===== src/rtl/darwin_tx_pkg.sv =====
// darwin_tx_pkg: shared types and defaults for the darwin transmit handshake.
//   tx_state_e      - handshake FSM state encoding
//   DATA_W_DEF      - default word width sent to the chip
//   TIMEOUT_DEF     - default ack-edge timeout in clock cycles (legal 2..65535)
//   TX_COUNT_W      - width of the completed-word counter
//   tmo_cnt_width() - bits needed to count up to a given timeout
package darwin_tx_pkg;

   localparam int DATA_W_DEF  = 32;
   localparam int TIMEOUT_DEF = 1023;
   localparam int TX_COUNT_W  = 16;

   typedef enum logic [2:0] {
      IDLE   = 3'd0,
      SETUP  = 3'd1,
      REQ_HI = 3'd2,
      REQ_LO = 3'd3,
      ERR    = 3'd4
   } tx_state_e;

   function automatic int tmo_cnt_width(input int timeout_cycles);
      return $clog2(timeout_cycles + 1);
   endfunction

endpackage


===== src/rtl/darwin_tx_hs_timeout_cnt.sv =====
// tx_timeout_cnt: cycle counter guarding each ack edge of the handshake.
//   clk     - system clock
//   rst     - synchronous active-high reset
//   clr     - restart the count (asserted on the edge that enters a wait state)
//   en      - high for every cycle spent in a wait state
//   expired - the current edge is the TIMEOUT_CYCLES-th edge since the clear
module tx_timeout_cnt
   import darwin_tx_pkg::*;
#(
   parameter int TIMEOUT_CYCLES = TIMEOUT_DEF
) (
   input  logic clk,
   input  logic rst,
   input  logic clr,
   input  logic en,
   output logic expired
);

   localparam int CNT_W = tmo_cnt_width(TIMEOUT_CYCLES);
   // The count holds k-1 just before the k-th edge after the clear, so the
   // deadline edge is the one where the count has reached TIMEOUT_CYCLES-1.
   localparam logic [CNT_W-1:0] LAST = CNT_W'(TIMEOUT_CYCLES - 1);

   logic [CNT_W-1:0] cnt;

   always_ff @(posedge clk) begin
      if (rst || clr) begin
         cnt <= '0;
      end else if (en) begin
         cnt <= cnt + CNT_W'(1);
      end
   end

   assign expired = en && (cnt == LAST);

endmodule


===== src/rtl/darwin_tx_hs.sv =====
// darwin_tx_hs: sends one upstream word at a time to the chip over a 4-phase
// req/ack handshake, with a per-edge timeout and a sticky error state.
//   clk, rst             - system clock, synchronous active-high reset
//   s_data/s_valid/s_ready - upstream word interface (accept on valid && ready)
//   ack_sync             - chip acknowledge, already synchronized
//   tx_data, tx_req      - word and request driven to the chip pads (flopped)
//   busy                 - FSM is not IDLE
//   tx_count             - completed words, wraps at 16 bits (flopped)
//   timeout_err          - sticky timeout flag (flopped)
//   err_clr              - leaves ERR once ack_sync is low
//
// state  | meaning
// IDLE   | waiting for an upstream word; ready only while ack_sync is low
// SETUP  | word latched on the pads, one cycle of data setup before request
// REQ_HI | waiting for ack_sync high; tx_req is raised one cycle after entry
// REQ_LO | request dropped, waiting for ack_sync low to complete the word
// ERR    | an ack edge timed out; waits for err_clr with ack_sync low
module darwin_tx_hs
   import darwin_tx_pkg::*;
#(
   parameter int DATA_W         = DATA_W_DEF,
   parameter int TIMEOUT_CYCLES = TIMEOUT_DEF
) (
   input  logic                  clk,
   input  logic                  rst,
   input  logic [DATA_W-1:0]     s_data,
   input  logic                  s_valid,
   output logic                  s_ready,
   input  logic                  ack_sync,
   output logic [DATA_W-1:0]     tx_data,
   output logic                  tx_req,
   output logic                  busy,
   output logic [TX_COUNT_W-1:0] tx_count,
   output logic                  timeout_err,
   input  logic                  err_clr
);

   tx_state_e state_q;
   tx_state_e state_d;

   logic load_data;
   logic word_done;
   logic req_d;
   logic tmo_clr;
   logic tmo_en;
   logic tmo_expired;

   always_comb begin
      state_d   = state_q;
      load_data = 1'b0;
      word_done = 1'b0;
      tmo_en    = 1'b0;

      case (state_q)
         IDLE: begin
            if (s_valid && s_ready) begin
               state_d   = SETUP;
               load_data = 1'b1;
            end
         end
         SETUP: begin
            state_d = REQ_HI;
         end
         REQ_HI: begin
            tmo_en = 1'b1;
            // An ack on the deadline edge still counts as on time.
            if (ack_sync) begin
               state_d = REQ_LO;
            end else if (tmo_expired) begin
               state_d = ERR;
            end
         end
         REQ_LO: begin
            tmo_en = 1'b1;
            if (!ack_sync) begin
               state_d   = IDLE;
               word_done = 1'b1;
            end else if (tmo_expired) begin
               state_d = ERR;
            end
         end
         ERR: begin
            if (err_clr && !ack_sync) begin
               state_d = IDLE;
            end
         end
         default: begin
            state_d = IDLE;
         end
      endcase
   end

   // Request goes high on the second edge after SETUP entry and drops on the
   // same edge that samples the ack, so it is only high while waiting in REQ_HI.
   assign req_d   = (state_q == REQ_HI) && (state_d == REQ_HI);
   assign tmo_clr = ((state_d == REQ_HI) && (state_q != REQ_HI)) ||
                    ((state_d == REQ_LO) && (state_q != REQ_LO));

   tx_timeout_cnt #(
      .TIMEOUT_CYCLES(TIMEOUT_CYCLES)
   ) u_timeout (
      .clk    (clk),
      .rst    (rst),
      .clr    (tmo_clr),
      .en     (tmo_en),
      .expired(tmo_expired)
   );

   always_ff @(posedge clk) begin
      if (rst) begin
         state_q     <= IDLE;
         tx_req      <= 1'b0;
         tx_data     <= '0;
         tx_count    <= '0;
         timeout_err <= 1'b0;
      end else begin
         state_q     <= state_d;
         tx_req      <= req_d;
         timeout_err <= (state_d == ERR);
         if (load_data) begin
            tx_data <= s_data;
         end
         if (word_done) begin
            tx_count <= tx_count + TX_COUNT_W'(1);
         end
      end
   end

   assign s_ready = (state_q == IDLE) && !ack_sync;
   assign busy    = (state_q != IDLE);

endmodule


===== config.mk =====
export PLATFORM = asap7
export DESIGN_NAME = darwin_tx_hs
export DESIGN_NICKNAME = d
export VERILOG_FILES = /design/src/rtl/darwin_tx_pkg.sv /design/src/rtl/darwin_tx_hs_timeout_cnt.sv /design/src/rtl/darwin_tx_hs.sv
export SDC_FILE = /design/constraint.sdc
export NUM_CORES = 1
export LEC_CHECK = 0
export ABC_AREA = 1
export BUFFER_PORTS_ARGS = -buffer_cell BUFx3_ASAP7_75t_R
export CAP_MARGIN = 20
export CORE_ASPECT_RATIO = 1.4
export CORE_UTILIZATION = 55
export CORNER = BC
export DETAILED_ROUTE_END_ITERATION = 7
export HOLD_SLACK_MARGIN = 2.0
export PLACE_DENSITY = 0.82
export SLEW_MARGIN = 30
export SYNTH_ARGS = -nofsm -noshare
export SYNTH_HDL_FRONTEND = slang
export SYNTH_SLANG_ARGS = --single-unit

===== constraint.sdc =====
# times in ps, capacitances in fF
create_clock -name clk -period 400 [get_ports clk]
set_input_delay 20 -clock clk [delete_from_list [all_inputs] [get_ports clk]]
set_output_delay 20 -clock clk [all_outputs]
set_load 2 [all_outputs]

Word-level counts from Yosys, hierarchy flattened. Cells that the tools add are included.

Flip-flop bits (word level): 63. Input bits: 37. Output and inout bits: 52.

Add/subtract/negate cells: 2. Eq/ne operators: 10. Muxes and demuxes: 11. Reductions and logical operators: 13.

Operator list (count): adder 16 x 1 -> 16 bit, second input constant (1); two-way mux 3 bit (5); case mux 3 bit (5 select lines) (1); equality test 3 x 2 -> 1 bit, second input constant (4); adder 10 x 1 -> 10 bit, second input constant (1); equality test 10 bit, second input constant (1); logical AND 1 bit (7); equality test 3 bit, second input constant (2); != test 3 x 2 -> 1 bit, second input constant (2); two-way mux 1 bit (5); equality test 3 x 1 -> 1 bit, second input constant (1); logical NOT 3 bit (1); nonzero test 3 bit (1); logical OR 1 bit (2); OR reduction 2 bit (1); logical NOT 1 bit (1).

Depth between registers and ports, before layout. Gate-level depths: netlist of run 1.

Word-level depth: 11. Depth in mapped cells: 8. Mapped depth without buffers: 8.

Cells and area by module. A second synthesis of run 1 with hierarchy kept.

Cells, all modules: 339. Area total of the unflattened synthesis: 45.183 um^2.

Modules (own cells, without submodules): darwin_tx_hs (instances 1, cells an instance 282, area an instance 37.033 um^2, seq. area each 15.163 um^2); tx_timeout_cnt (instances 1, cells an instance 57, area an instance 8.150 um^2, seq. area each 2.916 um^2).

Least setup slack after synthesis of run 1. No wires, ideal clock.

Path type: reg-to-reg. From: reg timeout_err (netlist name). To: reg tx_count[15]. Setup time: 15.4 ps. Data arrival time: 193.4 ps. Path slack: 191.3 ps. Stages on the path, launching flop included: 9. Period minus slack after synthesis: 208.7 ps. Cell sequence: DFFHQNx1 INVx6 NOR2x2 NAND3x2 NOR3x2 NAND3x2 NOR3x1 AND2x4 NOR2x2.

RTL lines: end signal: assignment (line darwin_tx_hs.sv:124) `tx_count <= tx_count + TX_COUNT_W'(1);`; end: declaration (line darwin_tx_hs.sv:33) `output logic [TX_COUNT_W-1:0] tx_count,`.

==> flow_metrics.tcl, run 1 <==
set metrics [dict create \
    rows 37 \
    place.gp.congestion 0.5394 \
    critical_path.slowest_cell "DFFHQNx1" \
    die_w_um 9.329 \
    synthFlopType "DFFHQNx1" \
    path_cells "INVx6, OR3x2, NOR2x2, NAND2x2, NAND2x1, OA211x2" \
    viasPerCell 5.693 \
    initial_core_util_pct 56.80 \
    grt_start_max_net_pins 65 \
    tightest_slew_ps 213.8 \
    die_h_um 12.26 \
    arrival_ps 286 \
    synth_area_um2 41.36 \
    slew_headroom_pct 33.18 \
    avgSynthCellArea_um2 0.1285 \
    fin_hold_ws_ps 6.223 \
    hold_viol 0 \
    num_antenna_cells 0 \
    path_delay_family "simple AND/OR/NAND/NOR gates" \
    clock_latency_ps 45 \
    grt_pass1_wl_um 1292 \
    clock_sinks 62 \
    seqPwrFrac_pct 51.0 \
    synthCells 322 \
    fin_nets 515 \
    overflow 0 \
    holdPathStages 3 \
    cts_setup_buffers 0 \
    outcome "finished, final reports clean" \
    ys_ff_latch 62 \
    p_int_mw 0.3674 \
    cp.required_ps 436 \
    hold_class "in -> reg" \
    power.share.combinational_pct 22.2 \
    p_per_area_mw_per_mm2 9092 \
    portBuffers 88 \
    yosys_warnings 1 \
    place_area_um2 50.08 \
    wire_per_inst_um 1.479 \
    ant_nets 0 \
    syn_to_final_growth_pct 36.27 \
    ff2ff_setup_slack_ps 150 \
    slowest_delay_ps 60 \
    final_area_um2 56.37 \
    clockPowerShare_pct 26.8 \
    p_leak_nw 34.76 \
    fmax_ghz 3.997 \
    worst-path-buf-inv 1 \
    hold_start "ack_sync" \
    cts_tree "built" \
    grt_pass1_vias 2945 \
    reg2reg_depth 6 \
    r2r-end "tx_data[5]" \
    swShare_pct 28.31 \
    clk_pin_slew_ps 24 \
    yosys.area.top_type_share_pct 43.71 \
    drtIter0Drc 26 \
    cts_buffers 9 \
    vias 3171 \
    ioPinCount 89 \
    dpl.hpwl_um 545.7 \
    final_period_minus_worst_setup_slack_ps 250.2 \
    synth.net_count 359 \
    setup_tns_ps 0 \
    drive_above_1_share_pct 48.65 \
    core_region_area_um2 72.83 \
    async_reset_ff_share_pct 0 \
    setup.worst_path.end_class "flop" \
    grt_setup_unrepaired "false" \
    yosysTopAreaCell "DFFHQNx1" \
    synth_cell_types 30 \
    drc 0 \
    cp.depth 6 \
    maxCapViolations 0 \
    path_max_fanout 64 \
    min_to "state_q[0]" \
    die_area_um2 114.4 \
    synth_most_common_cell "INVx1" \
    synthTopCellsByCount "70 x INVx1, 62 x DFFHQNx1, 51 x NAND2x1" \
    dr.pass1.iters 3 \
    wirelength_um 824 \
    path_class "reg -> reg" \
    final-setup-viol-count 0 \
    p_switching_mw 0.1451 \
    grtUsageTotal_pct 8.789 \
    ys_seq_area_share_pct 43.71 \
    worst_setup_path_start_kind "flop" \
    htreeDepth 3 \
    clk_path_buf_depth 2 \
    r2r-start "timeout_err" \
    maxSlewViolCount 0 \
    period_share_pct 62.55 \
    peakVddDrop_v 0.002494 \
    finalClockSkew_ps 3.978 \
    cts_root_buf "BUFx2" \
    synth_area_leaders "DFFHQNx1 44%, NAND2x1 11%, OA211x2 9.3%, INVx1 7.4%, AND3x1 6.6%" \
]
[cell type report]
cell class	count	area, um2
Multi-Input combinational cell	175	18.85
Timing Repair Buffer	157	12.73
Tap cell	74	2.158
Inverter	73	3.295
Sequential cell	62	18.08
Fill cell	341	16.46
Clock inverter	3	0.2187
Clock buffer	13	1.035
[cell families after synthesis]
group / share of synthesized area, %
DFF: 43.71
and+or+nand+nor: 29.54
AOI/OAI and AO/OA: 16.04
buffers and inverters: 10.72
[stage by stage]
| step | instances | util [%] | power (mW) | setup WS, ps |
|---|---|---|---|---|
| 6_report | 557 | 77.40 | 0.5125 | 149.8 |
| 5_1_grt | 557 | 77.40 | 0.5277 | 146.7 |
| 4_1_cts | 526 | 74.29 | 0.5068 | 160.8 |
| 3_5_place_dp | 472 | 68.77 | 0.3684 | 160.3 |
| 3_3_place_gp | 472 | 68.77 | 0.3676 | 162.1 |
| 2_1_floorplan | 322 | - | 0.3346 | 191.3 |
[sequential cells by signal (all words and copies together), names as in the netlist]
signal and count:
state_q 2, timeout_err 1, tx_count 16, tx_data 32
tx_req 1, u_timeout.cnt 10
[power by group through the flow]
stage	logic (mW)	registers, mW	clock network (mW)
global placement	0.0969	0.271	0
finish	0.114	0.261	0.137
floorplan	0.0648	0.270	0
CTS	0.107	0.261	0.139
detailed placement	0.0978	0.271	0
global route	0.119	0.262	0.147
[cell usage in the layout (no fill, tap or decap), drive strengths merged]
cell      n
AOI211    1
OAI21     6
BUF     170
NOR2     12
AND4      1
NOR3      6
AND2      6
NAND2    52
OA211    33
AOI221    1
NAND3     5
DFFHQN   62
AND3     32
INV      76
AOI21     3
AO21      8
OAI22     1
OR3       1
OR2       2
OA21      5
[per-layer routing]
layer  global-route usage [%]  routed length (um)  vias up
M7                          0                   0        -
M6                          0                   0        0
M5                      4.636                  58        0
M4                      3.870                  74       53
M3                      17.18                 395      166
M2                      17.69                 295     1621
M1                          -                   -     1331
[how the worst max path moves through the flow]
stage / from / endpoint
final: timeout_err / tx_data[5]
after global placement: timeout_err / tx_data[11]
after detailed placement: timeout_err / tx_data[6]
after global routing: timeout_err / tx_data[5]
after CTS: timeout_err / tx_data[31]
after floorplan: timeout_err / tx_count[15]
[worst reg2reg max path: cells and delay by family, from the launching register on]
family / cells / stage delay, ps
AO/OA/AOI/OAI: 1 / 24
buffers and inverters: 1 / 12
flip-flops: 1 / 60
AND/OR/NAND/NOR: 4 / 145
[timing repair]
item	in CTS	in global routing
resized for setup	0	0
hold buffers	38	31
endpoints found under the hold margin	38	31
(Power assumes the default switching activity.)
==> inputs of run 2 (changes only) <==
Settings changed: ABC_AREA 1 to 0, CORE_UTILIZATION 55 to 48, PLACE_DENSITY 0.82 to 0.75.
Clock period 400 ps to 211 ps, I/O delays scaled along.
==> run 2 against run 1 <==
Die area rose by 14%. Non-clock buffer count is 12 higher. Count of clock-buffer cells in the layout is 1 higher. Clock power rose by 150%. Routed wire length is 7.9% higher. First-iteration DRC count grew to 3.9 times the previous value.
==> flow_metrics.tcl, run 2 <==
set metrics [dict create \
    vias 3423 \
    initial_core_util_pct 49.66 \
    cts_root_buf "BUFx4" \
    outcome "finished, final reports clean" \
    final_period_minus_worst_setup_slack_ps 189.4 \
    path_max_fanout 8 \
    clock_latency_ps 45 \
    dr.pass1.iters 4 \
    num_antenna_cells 0 \
    htreeDepth 3 \
    synth_area_um2 42.28 \
    final-setup-viol-count 0 \
    grtUsageTotal_pct 8.849 \
    yosysTopAreaCell "DFFHQNx1" \
    slew_headroom_pct 80.14 \
    path_delay_family "simple AND/OR/NAND/NOR gates" \
    grt_pass1_vias 3365 \
    core_region_area_um2 85.15 \
    ys_seq_area_share_pct 42.76 \
    ioPinCount 89 \
    largest-register "tx_data" \
    ys_ff_latch 62 \
    die_h_um 13.11 \
    synth_cell_types 33 \
    grt_setup_unrepaired "false" \
    maxSlewViolCount 0 \
    synth_area_leaders "DFFHQNx1 43%, OA211x2 9.1%, NAND2x1 8.1%, INVx1 6.1%, AND3x1 2.9%" \
    maxCapViolations 0 \
    fmax_ghz 5.281 \
    grt_pass1_wl_um 1476 \
    synthCells 327 \
    fin_nets 524 \
    p_leak_nw 36.96 \
    die_w_um 9.932 \
    drc 0 \
    place_area_um2 51.25 \
    async_reset_ff_share_pct 0 \
    fin_cells 570 \
    setup.worst_path.end_class "flop" \
    place.gp.congestion 0.5159 \
    tightest_slew_ps 63.56 \
    m2_length_um 331 \
    portBuffers 88 \
    dpl.hpwl_um 588.5 \
    period_share_pct 89.75 \
    arrival_ps 223 \
    final_cell_mix "97 x BUFx3, 73 x BUFx2, 62 x DFFHQNx1, 59 x INVx1, 39 x NAND2x1" \
    final_area_um2 58.07 \
    hold_viol 0 \
    ant_nets 0 \
    setup_tns_ps 0 \
    critical_path.slowest_cell "OR5x1" \
    overflow 0 \
    worst-path-buf-inv 0 \
    worst_setup_path_start_kind "flop" \
    path_cells "OR4x1, OR5x1, OR3x1, AOI211x1" \
    m3_wirelength_um 426 \
    path_class "reg -> reg" \
    die_area_um2 130.2 \
    drive_above_1_share_pct 50.20 \
    yosys_warnings 1 \
    cp.required_ps 245 \
    finalClockSkew_ps 2.639 \
    viasPerCell 6.005 \
    peakVddDrop_v 0.006156 \
    cts_tree "built" \
    rows 40 \
    cts_buffers 9 \
    setup_ws_ps 21.63 \
    avgSynthCellArea_um2 0.1293 \
    synthFlopType "DFFHQNx1" \
    final_common_cell "BUFx3" \
    hold_class "in -> reg" \
    cts_hold_buf 71 \
    wire_per_inst_um 1.560 \
    cts_resized 0 \
    yosys.area.top_type_share_pct 42.76 \
    slowest_delay_ps 56 \
    syn_to_final_growth_pct 37.34 \
    clk_pin_slew_ps 15 \
    cts_setup_buffers 0 \
    p_per_area_mw_per_mm2 18880 \
    fin_hold_ws_ps 7.019 \
    wirelength_um 889 \
    grt_start_max_net_pins 41 \
    synthTopCellsByCount "62 x DFFHQNx1, 59 x INVx1, 39 x NAND2x1" \
    dp_slack_ps 23.37 \
    dp.cells 485 \
    largest_register_ffs 32 \
    synth_most_common_cell "DFFHQNx1" \
    wl_m4_um 80 \
    clock_sinks 62 \
    reg_top3 "tx_data x32, tx_count x16, u_timeout.cnt x10" \
    clk_path_buf_depth 2 \
    drtIter0Drc 102 \
    synth.net_count 364 \
]
## run 2: cell count changes after synthesis, sizes merged, moves of 8 or more
cell   previous run  this run
BUF              12        20
OR3               1        16
AND3             32        15
NAND2            52        39
OR4               0         9
INV              73        60
OR2               2        11
## run 2: kinds of logic (layout without fill, tap and decap cells)
kind of cell	count (synthesis)	count (layout)	share of synthesized area, %
AO/OA/AOI/OAI	58	58	16.48
XOR/XNOR	5	5	1.931
buffers and inverters	80	243	11.10
flip-flops	62	62	42.76
AND/OR/NAND/NOR	122	122	27.72
## run 2: worst reg2reg max path, stage delays in order, from the launching register on
cell and delay [ps]:
DFFHQNx1 48, OR4x1 31, OR5x1 56, OR3x1 32
AOI211x1 11
## run 2: power by group
part	total (mW)	internal [mW]	switching (mW)	leakage [nW]
logic	0.248	0.138	0.110	25.5
registers	0.510	0.487	0.0226	10.1
clock network	0.338	0.188	0.150	1.32
total	1.10	0.813	0.283	37.0
## run 2: stage by stage
step	power, mW	utilization, %
2_1_floorplan	0.6725	-
3_3_place_gp	0.7397	60.19
3_5_place_dp	0.7415	60.19
4_1_cts	1.100	68.20
5_1_grt	1.130	68.20
6_report	1.097	68.20
## run 2: final timing paths
path                startpoint      endpoint  slack (ps)  cells past startpoint
setup / recovery   tx_count[0]   tx_count[9]          22                      4
hold / removal      s_data[15]   tx_data[15]           7                      4
setup reg to reg   tx_count[0]   tx_count[9]          22                      4
hold reg to reg   tx_count[14]  tx_count[14]          44                      1
## run 2: cell type report
| type | count | area (um2) |
|---|---|---|
| inverters | 60 | 2.683 |
| flip-flops and latches | 62 | 18.08 |
| well taps | 80 | 2.333 |
| multi-input cells | 185 | 19.52 |
| clock buffers | 14 | 1.648 |
| fillers | 438 | 27.08 |
| repair buffers | 169 | 13.81 |
## run 2: routing by layer
layer / share of wire [%] / vias up / global-route usage [%]
M2: 37 / 1773 / 18.10
M3: 48 / 175 / 17.65
M6: 0 / 0 / 0
M1: - / 1419 / -
M7: 0 / - / 0
M5: 5.7 / 0 / 4.707
M4: 9.0 / 56 / 3.062
==> inputs of run 3 (changes only) <==
--- a/config.mk
+++ b/config.mk
@@ -6,5 +6,5 @@
 export NUM_CORES = 1
 export LEC_CHECK = 0
-export ABC_AREA = 0
+export ABC_AREA = 1
 export BUFFER_PORTS_ARGS = -buffer_cell BUFx3_ASAP7_75t_R
 export CAP_MARGIN = 20
@@ -14,5 +14,5 @@
 export DETAILED_ROUTE_END_ITERATION = 7
 export HOLD_SLACK_MARGIN = 2.0
-export PLACE_DENSITY = 0.75
+export PLACE_DENSITY = 0.76
 export SLEW_MARGIN = 30
 export SYNTH_ARGS = -nofsm -noshare
==> constraint.sdc (replaced) <==
# times in ps, capacitances in fF
create_clock -name clk -period 211 [get_ports clk]
set_input_delay 10.55 -clock clk [delete_from_list [all_inputs] [get_ports clk]]
set_output_delay 10.55 -clock clk [all_outputs]
set_load 10 [all_outputs]
==> run 3 against run 2 <==
Total power grew 2.5%. Sequential power down 2%. Clock power about the same. Largest power group unchanged. Maximum frequency fell by 6.5%. Hold slack got worse by 3.0 ps. Count of clock-buffer cells in the layout did not move. Register-to-register slack worse by 13 ps. Sequential share of layout area grew 0.25 points. Global-route usage fell by 0.37 points. Flip-flop and latch count is the same.
==> flow_metrics.tcl, run 3 (same netlist as run 1, synthesis figures left out) <==
set metrics [dict create \
    largest-register "tx_data" \
    place.gp.congestion 0.5098 \
    final_cell_mix "89 x BUFx3, 71 x BUFx2, 67 x INVx1, 61 x DFFHQNx1, 51 x NAND2x1" \
    fin_cells 568 \
    wirelength_um 842 \
    setup.worst_path.end_class "flop" \
    m3_wirelength_um 412 \
    place_area_um2 50.84 \
    period_share_pct 95.97 \
    maxSlewViolCount 0 \
    dp.cells 482 \
    drc 0 \
    ant_nets 0 \
    cts_setup_buffers 0 \
    grt_pass1_vias 3242 \
    viasPerCell 5.695 \
    slew_headroom_pct 80.99 \
    die_w_um 9.845 \
    dp_slack_ps 5.193 \
    core_region_area_um2 83.98 \
    tightest_slew_ps 60.82 \
    cts_resized 0 \
    peakVddDrop_v 0.005142 \
    num_antenna_cells 0 \
    worst-path-buf-inv 1 \
    overflow 0 \
    clk_pin_slew_ps 15 \
    arrival_ps 241 \
    final_util_pct 68.66 \
    wire_per_inst_um 1.482 \
    maxCapViolations 0 \
    final_period_minus_worst_setup_slack_ps 202.5 \
    die_h_um 12.98 \
    path_max_fanout 7 \
    vias 3235 \
    slowest_delay_ps 51 \
    fmax_ghz 4.939 \
    wl_m4_um 69 \
    hold_class "in -> reg" \
    m2_length_um 304 \
    p_leak_nw 36.12 \
    drtIter0Drc 59 \
    fin_hold_ws_ps 4.037 \
    worst_setup_path_start_kind "flop" \
    syn_to_final_growth_pct 39.41 \
    dpl.hpwl_um 567.7 \
    final-setup-viol-count 0 \
    clk_path_buf_depth 2 \
    cp.required_ps 249 \
    path_class "reg -> reg" \
    cts_tree "built" \
    die_area_um2 127.8 \
    hold_viol 0 \
    clock_sinks 62 \
    cts_root_buf "BUFx4" \
    final_area_um2 57.66 \
    grt_pass1_wl_um 1389 \
    path_cells "INVx6, NOR2x2, NAND3x2, NOR3x2, NAND3x2, NOR3x1, AND2x4, NOR2x2" \
    drive_above_1_share_pct 50.00 \
    ioPinCount 89 \
    grtUsageTotal_pct 8.474 \
    largest_register_ffs 32 \
    finalClockSkew_ps 2.655 \
    outcome "finished, final reports clean" \
    initial_core_util_pct 49.25 \
    p_per_area_mw_per_mm2 19490 \
    htreeDepth 3 \
    grt_start_max_net_pins 43 \
    fin_nets 520 \
    dr.pass1.iters 3 \
    portBuffers 88 \
    critical_path.slowest_cell "DFFHQNx2" \
    clock_latency_ps 45 \
    path_delay_family "simple AND/OR/NAND/NOR gates" \
    reg_top3 "tx_data x32, tx_count x16, u_timeout.cnt x10" \
    grt_setup_unrepaired "true" \
    rows 40 \
    final_common_cell "BUFx3" \
    cts_buffers 9 \
    setup_ws_ps 8.513 \
]
-- run 3: changes by cell type in the layout (fill, tap and decap cells not counted), sizes merged, moves of 5 or more --
cell and delta:
AND3 +17, INV +15, OR3 -15, NAND2 +13, OR2 -9, OR4 -9
AND4 -7, BUF -7, OR5 -7, NOR3 +6, NOR2 +5, OA21 +5
-- run 3: through the flow --
step                TNS, ps  total power [mW]
finish                    0             1.124
global route        -0.4633             1.154
CTS                       0             1.128
detailed placement        0            0.7684
global placement          0            0.7670
floorplan            -489.0            0.7052
-- run 3: path summary, 6_finish.rpt --
path                       to  depth (start not counted)             start  slack [ps]
max reg2reg      tx_count[15]                          8       timeout_err           9
min reg2reg  u_timeout.cnt[7]                          1  u_timeout.cnt[7]          41
max              tx_count[15]                          8       timeout_err           9
min               tx_count[1]                          4               rst           4
-- run 3: cell type report --
type                       count  area [um2]
clock buffer                  14       1.575
fill                         426       26.32
timing repair buffer         162       13.33
inverter                      73       3.339
multi-input combinational    175       18.85
tap                           80       2.333
clock inverter                 2      0.1458
sequential                    62       18.09
-- run 3: per-layer routing --
layer | GRT usage [%] | vias to the layer above | part of all wire [%]
M7 | 0 | - | 0
M6 | 0 | 0 | 0
M5 | 4.640 | 0 | 6.7
M4 | 2.966 | 59 | 8.2
M3 | 17.44 | 163 | 49
M2 | 16.58 | 1672 | 36
M1 | - | 1341 | -
-- run 3: worst reg2reg max path, delay by kind of cell (launching register included) --
kind	cells	stage delay, ps
AND/OR/NAND/NOR	7	134
flip-flops	1	51
buffers and inverters	1	11
-- run 3: power by group --
| part | internal [mW] | switching (mW) | leakage, nW |
|---|---|---|---|
| combinational | 0.121 | 0.165 | 24.6 |
| sequential | 0.480 | 0.0185 | 10.2 |
| clock | 0.178 | 0.162 | 1.32 |
-- run 3: repair_timing --
item,CTS,global route
hold endpoints to repair,41,0
hold buffers,70,0
endpoints found under the setup margin,0,1
